### config.mk
export PLATFORM = ihp-sg13g2
export DESIGN_NAME = mem_port_arbiter
export DESIGN_NICKNAME = d
export VERILOG_FILES = /design/src/rtl/mem_port_arbiter.sv
export SDC_FILE = /design/constraint.sdc
export NUM_CORES = 1
export LEC_CHECK = 0
export ABC_AREA = 1
export BUFFER_PORTS_ARGS = -buffer_cell sg13g2_buf_2
export CORE_ASPECT_RATIO = 1.2
export CORE_MARGIN = 20
export CORE_UTILIZATION = 43
export CTS_BUF_LIST = sg13g2_buf_4
export CTS_CLUSTER_DIAMETER = 120
export DETAILED_ROUTE_END_ITERATION = 8
export PLACE_DENSITY = 0.84
export SETUP_SLACK_MARGIN = 0.1
export SYNTH_ARGS = -nofsm -noshare
export SYNTH_HDL_FRONTEND = slang
export SYNTH_SLANG_ARGS = --single-unit
export TNS_END_PERCENT = 10
### constraint.sdc
create_clock -name clk -period 1.2 [get_ports clk]
set_input_delay 0.24 -clock clk [delete_from_list [all_inputs] [get_ports clk]]
set_output_delay 0.24 -clock clk [all_outputs]
set_load 0.05 [all_outputs]
### src/rtl/mem_port_arbiter.sv
// Round-robin arbiter for the shared 32-bit memory port: instruction fetch (0) vs data access (1).
// Sequences each access IDLE -> BUSY -> RESP and aborts hung accesses after TIMEOUT busy cycles.
//
// state | meaning
// IDLE  | no owner; requests sampled, winner chosen round-robin
// BUSY  | winner drives the memory port, waiting for mem_ready or timeout
// RESP  | done pulse to the winner, gnt still held, memory idle
module mem_port_arbiter #(
    parameter int TIMEOUT = 15
) (
    input  logic        clk,
    input  logic        rst_n,
    input  logic        req0,
    input  logic        req1,
    input  logic [31:0] addr0,
    input  logic [31:0] addr1,
    input  logic [31:0] wdata0,
    input  logic [31:0] wdata1,
    input  logic        we0,
    input  logic        we1,
    output logic        gnt0,
    output logic        gnt1,
    output logic        done0,
    output logic        done1,
    output logic        err,
    output logic [31:0] rdata,
    output logic        sel,
    output logic        mem_valid,
    output logic [31:0] mem_addr,
    output logic [31:0] mem_wdata,
    output logic        mem_we,
    input  logic [31:0] mem_rdata,
    input  logic        mem_ready
);

    typedef enum logic [1:0] {
        IDLE = 2'd0,
        BUSY = 2'd1,
        RESP = 2'd2
    } state_t;

    localparam logic [7:0] COUNT_LAST = 8'(TIMEOUT - 1);

    state_t      state;
    state_t      next_state;
    logic        last;
    logic [7:0]  count;
    logic        winner;
    logic        sel_we;
    logic        timed_out;

    // On a tie the requester that did not win last time gets the port.
    assign winner    = (req0 && req1) ? ~last : req1;
    assign sel_we    = sel ? we1 : we0;
    assign timed_out = (count == COUNT_LAST);

    always_ff @(posedge clk) begin
        if (!rst_n) begin
            state <= IDLE;
        end else begin
            state <= next_state;
        end
    end

    always_comb begin
        next_state = state;
        case (state)
            IDLE:    if (req0 || req1) next_state = BUSY;
            BUSY:    if (mem_ready || timed_out) next_state = RESP;
            RESP:    next_state = IDLE;
            default: next_state = IDLE;
        endcase
    end

    always_ff @(posedge clk) begin
        if (!rst_n) begin
            sel   <= 1'b0;
            last  <= 1'b1;
            count <= 8'd0;
            rdata <= 32'd0;
            err   <= 1'b0;
        end else begin
            case (state)
                IDLE: begin
                    if (req0 || req1) begin
                        sel   <= winner;
                        last  <= winner;
                        count <= 8'd0;
                    end
                end
                BUSY: begin
                    // mem_ready takes priority over an expiring timeout
                    if (mem_ready) begin
                        rdata <= sel_we ? 32'd0 : mem_rdata;
                        err   <= 1'b0;
                    end else if (timed_out) begin
                        rdata <= 32'd0;
                        err   <= 1'b1;
                    end else begin
                        count <= count + 8'd1;
                    end
                end
                default: ;
            endcase
        end
    end

    always_comb begin
        gnt0      = (state != IDLE) && !sel;
        gnt1      = (state != IDLE) &&  sel;
        done0     = (state == RESP) && !sel;
        done1     = (state == RESP) &&  sel;
        mem_valid = (state == BUSY);
    end

    assign mem_addr  = sel ? addr1 : addr0;
    assign mem_wdata = sel ? wdata1 : wdata0;
    assign mem_we    = mem_valid & sel_we;

endmodule

==> metrics.md, run 1 <==
| Metric | Value |
|---|---|
| Critical Path Most Common Cell | `buf_4` |
| Die area | `23,350 um^2` |
| Ys flop type | `dfrbpq_1` |
| Yosys top cell by area | `dfrbpq_1` |
| Die height | `163.5 um` |
| Largest net degree at the start of global routing | `9` |
| H-tree depth | `3` |
| Hold Violations, Final | `0` |
| Drt total wl | `25,110 um` |
| Clock slew at reported path FFs | `0.06 ns` |
| Routed wire length per instance | `35.46 um` |
| Flop2flop setup slack | `0.08 ns` |
| Vias in the first global route | `3,797` |
| Pins over their fanout limit | `0` |
| Slew HR | `91.27%` |
| GPL Wtd Cong | `0.5947` |
| Placed Instances | `687` |
| TritonRoute pass-1 iters | `4` |
| Multi-input gate area | `3057 um^2` |
| Vias per inst | `5.427` |
| Antenna cells | `0` |
| Yosys top cell area share | `40.37%` |
| Syn Std Cell Area | `5461 um^2` |
| Setup TNS | `-0.6950 ns` |
| # IOs | `271` |
| Initial antenna violation count | `0` |
| Commonest cells post-synth | `nand2_1, mux2_1, dfrbpq_1` |
| Failing checks | `negative setup slack` |
| Synth top area cells | `dfrbpq_1, mux2_1, nand2_1, nand3_1, nor2b_1` |
| Mapped Cells | `353` |
| Sw frac | `27.20%` |
| Number of max-cap violations | `0` |
| Post-Syn Area per Cell | `15.47 um^2` |
| RSZ-0062 raised after global routing | `yes` |
| Total gr overflow | `0` |
| CP Class | `reg2out` |
| P_int | `3.124 mW` |
| Startpoint Class | `flip-flop` |
| YS warnings | `1` |
| CTS tree | `built` |
| Worst EP arrival | `1.00 ns` |
| Endpoints failing setup | `45` |
| Setup ws final | `-0.04244 ns` |
| DRC | `0` |
| Net Sw Power | `1.167 mW` |
| First-pass GRT wire length | `32,360 um` |
| Period minus WS final | `1.242 ns` |
| Starting Density | `45.37%` |
| Final Util | `81.72%` |
| CP peak stage delay | `0.20 ns` |
| Row count | `31` |
| Area post-placement | `8451 um^2` |
| Worst setup EP type | `output port` |
| Count of cell types in the netlist | `23` |
| P per Cell Area | `436.3 nW/um^2` |
| Post-DP HPWL | `18,180 um` |
| Comb pwr share | `36.6%` |
| Most frequent cell after synthesis | `nand2_1` |
| Slowest cell on crit path | `dfrbpq_2` |
| Final clock period utilization by the worst path | `103.5%` |
| Worst Max-Slew Pin Slew | `0.2190 ns` |
| Lkg Pwr | `249.9 nW` |
| Fillers | `435` |
| Final std cells w/o fill | `708` |
| Worst VDD drop | `10,890 uV` |
| Tap Cells | `0` |
| Clk sinks | `45` |
| Hold buffers post-CTS | `0` |
| Critical-path cell list | `buf_8 > buf_4 > mux2_1 > buf_4` |
| Fin. max-slew vios | `0` |
| Outcome | `complete, but fails checks` |
| Final Instance Area | `9836 um^2` |
| Core ar. | `12,040 um^2` |
| Number of synthesized register bits | `45` |
| Highest clock rate | `804.9 MHz` |
| Worst hold path type | `in2reg` |
| Initial DRC count | `265` |
| Worst Path Required | `0.96 ns` |
| Final Hold Slack | `0.2398 ns` |
| Reg power frac | `48.5%` |
| Final ANT Viol Nets | `0` |
| I/O Buffers | `270` |
| Gr usage total | `13.34%` |
| Dpl ws | `0.003867 ns` |
| Num CTS Buffers | `9` |
| Worst skew pair latency | `0.24 ns` |
| Clk_skew | `0.01340 ns` |
| DR vias | `3,842` |
| Worst-path maximum fanout | `8` |
| Layout Nets | `870` |
| Area Growth Syn to Fin | `80.10%` |
| Die Width | `142.9 um` |
| Share of layout cells above drive strength 1 | `57.34%` |
| Clock share of power | `14.9%` |
| Overall power | `4.291 mW` |
| CTS root buffer | `buf_4` |
| Register area share after synthesis | `40.37%` |
| Sequential Area | `2215 um^2` |
| Clock Tree Buf Depth | `2` |
==> final cells by class <==
cell class                 count  area share, %
timing repair buffer         319          40.27
multi-input combinational    267          31.08
sequential                    45          22.52
tie                           45          3.320
clock buffer                   9          1.328
inverter                      16          1.088
clock inverter                 7         0.3874
==> kinds of logic (layout without fill, tap and decap cells) <==
logic type	Yosys count	in the layout	share of synthesized area, %
DFF	45	45	40.37
and+or+nand+nor	188	188	29.40
muxes	64	64	21.26
buffers and inverters	40	351	6.279
AOI/OAI and AO/OA	15	15	2.558
other	1	45	0.1329
==> worst max-delay path: cells and delay by family (launching register included) <==
kind	cells	cell delay, ns
buffers and inverters	3	0.36
flip-flops	1	0.20
multiplexers	1	0.20
==> routing by layer <==
layer	vias to the layer above	global-route usage (%)	part of all wire (%)	wire [um]
Metal1	1854	-	-	-
Metal2	1762	30.15	43	10810
Metal3	224	21.96	48	12140
Metal4	2	2.325	8.6	2157
Metal5	-	0	0.016	4
==> flip-flops by register name (all words and copies together) (netlist names) <==
name and count:
err 1, last 1, state 2, sel 1, rdata 32, count 8
==> layout by cell type, fill, tap and decap left out, types with 2 or more instances in the layout <==
master / instances
nor2b_2: 20
nor2_2: 6
nor2b_1: 13
tiehi: 45
mux2_2: 29
inv_4: 2
buf_2: 215
inv_2: 5
dfrbpq_1: 39
and2_1: 2
buf_8: 51
nand2_1: 67
inv_1: 16
buf_4: 41
a21oi_1: 11
o21ai_1: 3
nor2_1: 10
buf_16: 5
nor3_1: 4
mux2_1: 35
buf_1: 16
dfrbpq_2: 6
nand2_2: 25
nand3_1: 38
==> final timing paths <==
kind	start	to	cells past startpoint
setup / recovery	sel	mem_wdata[3]	4
hold / removal	mem_rdata[2]	rdata[2]	4
setup reg to reg	sel	rdata[3]	10
hold reg to reg	rdata[9]	rdata[9]	2
==> power by group through the flow <==
stage / Combinational, mW / Clock [mW] / Sequential, mW
after floorplan: 0.714 / 0 / 2.14
after global placement: 1.16 / 0 / 2.10
after detailed placement: 1.18 / 0 / 2.10
after CTS: 1.44 / 0.650 / 2.08
after global routing: 1.63 / 0.715 / 2.08
final: 1.57 / 0.640 / 2.08
==> repair_timing <==
action                                  in CTS  in global routing
endpoints found under the setup margin      91                111
setup buffers                                1                  4
pin swaps                                    3                 10
resized for setup                          134                 57
Power figures use the tool's default switching activity.
==> run 2: changes to the inputs <==
SKIP_CTS_REPAIR_TIMING = 1   (was default)
==> run 2 against run 1 <==
- the run still ends with negative setup slack unresolved
- die area is the same
- non-clock buffer count shrank 5
- combinational power shrank 4%
- count of clock-buffer cells in the layout did not move
- final area shrank 1.7%
- total power fell by 1.8%
- clock power fell by 2%
- critical endpoint is now mem_addr[16]
- routed wire length decreased by 5.9%
- critical path type unchanged
- global-route usage is 2.2 points lower
==> metrics.md, run 2 (synthesis results as in run 1) <==
| Metric | Value |
|---|---|
| Clock slew at reported path FFs | `0.05 ns` |
| DR vias | `3,741` |
| Outcome | `complete, but fails checks` |
| Commonest non-fill, non-tap cell in the layout | `buf_2` |
| Failing checks | `negative setup slack` |
| First-pass GRT wire length | `27,370 um` |
| FF-to-FF Start | `sel` |
| Worst VDD drop | `10,320 uV` |
| Lkg Pwr | `257.1 nW` |
| Worst Path Required | `0.96 ns` |
| Worst skew pair latency | `0.23 ns` |
| Worst Max-Slew Pin Slew | `0.1779 ns` |
| Total gr overflow | `0` |
| Vias in the first global route | `3,503` |
| Largest reg by FF count | `rdata` |
| Clock Tree Buf Depth | `2` |
| Critical-path cell list | `buf_8 > buf_16 > buf_16 > mux2_1 > buf_4` |
| Hold Crit Start | `mem_rdata[5]` |
| R2R cell count | `8` |
| Setup ws final | `-0.03186 ns` |
| Die Width | `142.9 um` |
| Period minus WS final | `1.232 ns` |
| Row count | `31` |
| Commonest non-fill, non-tap cells in the layout | `buf_2, nand2_1, buf_4` |
| CP bufs+invs | `4` |
| H-tree depth | `3` |
| Worst Setup SP | `sel` |
| Dpl ws | `0.003867 ns` |
| Top flop regs | `rdata (32), count (8), state (2)` |
| Die area | `23,350 um^2` |
| CTS root buffer | `buf_4` |
| TritonRoute pass-1 iters | `5` |
| Antenna cells | `0` |
| Slew HR | `92.91%` |
| Max reg flops | `32` |
| Worst hold path type | `in2reg` |
| Final ANT Viol Nets | `0` |
| Layout Nets | `865` |
| Setup TNS | `-0.6037 ns` |
| Hold Violations, Final | `0` |
| Pins over their fanout limit | `0` |
| DRC | `0` |
| Vias per inst | `5.321` |
| Startpoint Class | `flip-flop` |
| # IOs | `271` |
| Initial antenna violation count | `0` |
| Critical path's top delay family | `buffers and inverters` |
| Post-DP HPWL | `18,180 um` |
| Gr usage total | `11.09%` |
| Cell depth of the worst setup path | `5` |
| I/O Buffers | `270` |
| Highest clock rate | `811.8 MHz` |
| Starting Density | `45.37%` |
| Final clock period utilization by the worst path | `102.7%` |
| Endpoints failing setup | `42` |
| Critical Path Most Common Cell | `buf_16` |
| Worst EP arrival | `0.99 ns` |
| Initial DRC count | `202` |
| Hold Crit Depth | `4` |
| CP peak stage delay | `0.20 ns` |
| Share of layout cells above drive strength 1 | `55.90%` |
| Num CTS Buffers | `9` |
| GPL Wtd Cong | `0.5947` |
| Routed wire length per instance | `33.61 um` |
| Area Growth Syn to Fin | `76.98%` |
| CTS tree | `built` |
| Core ar. | `12,040 um^2` |
| Clk sinks | `45` |
| CP Class | `reg2out` |
| Worst-path maximum fanout | `8` |
| Clk_skew | `0.006662 ns` |
| Drt total wl | `23,630 um` |
| Fin. max-slew vios | `0` |
| Tap Cells | `0` |
| Worst setup EP type | `output port` |
| Number of max-cap violations | `0` |
| Overall power | `4.212 mW` |
| Largest net degree at the start of global routing | `9` |
| Die height | `163.5 um` |
| RSZ-0062 raised after global routing | `yes` |
| P per Cell Area | `435.8 nW/um^2` |
| Slowest cell on crit path | `dfrbpq_2` |
run 2: path summary, 6_finish.rpt:
kind,slack [ns],endpoint
setup / recovery,-0.03,mem_addr[16]
hold / removal,0.24,rdata[5]
setup reg to reg,0.12,rdata[4]
hold reg to reg,0.30,count[6]
run 2: worst reg2reg max path: stages (launching register included):
cell      delay [ns]
dfrbpq_2        0.20
inv_1           0.08
o21ai_1         0.19
nand2_1         0.11
buf_4           0.11
buf_4           0.09
nor2b_1         0.07
nand2_2         0.06
nand2_1         0.04
run 2: power breakdown:
| part | total, mW | internal, mW | switching [mW] |
|---|---|---|---|
| combinational | 1.50 | 0.728 | 0.775 |
| sequential | 2.08 | 2.06 | 0.0157 |
| clock | 0.629 | 0.293 | 0.335 |
run 2: routing by layer:
| layer | GRT usage (%) | wire length [um] | vias to the layer above |
|---|---|---|---|
| Metal1 | - | - | 1843 |
| Metal4 | 1.232 | 1307 | 4 |
| Metal5 | 0 | 40 | - |
| Metal3 | 19.18 | 11890 | 156 |
| Metal2 | 24.58 | 10390 | 1738 |
run 2: through the flow:
step / hold slack, ns / utilization, % / std cells / cell area, um^2
finish: 0.2379 / 80.30 / 703 / 9665
global route: 0.2165 / 80.30 / 703 / 9665
CTS: 0.2206 / 71.62 / 703 / 8620
detailed placement: 0.2890 / 70.21 / 687 / 8451
global placement: 0.2813 / 70.15 / 686 / 8444
floorplan: 0.2713 / - / 397 / 5884
run 2: final cells by class:
class,instances,area (um^2)
multi-input cells,267,3017
inverters,16,101.6
clock inverters,7,38.10
flip-flops and latches,45,2221
clock buffers,9,130.6
tie cells,45,326.6
repair buffers,314,3830
fillers,439,2371
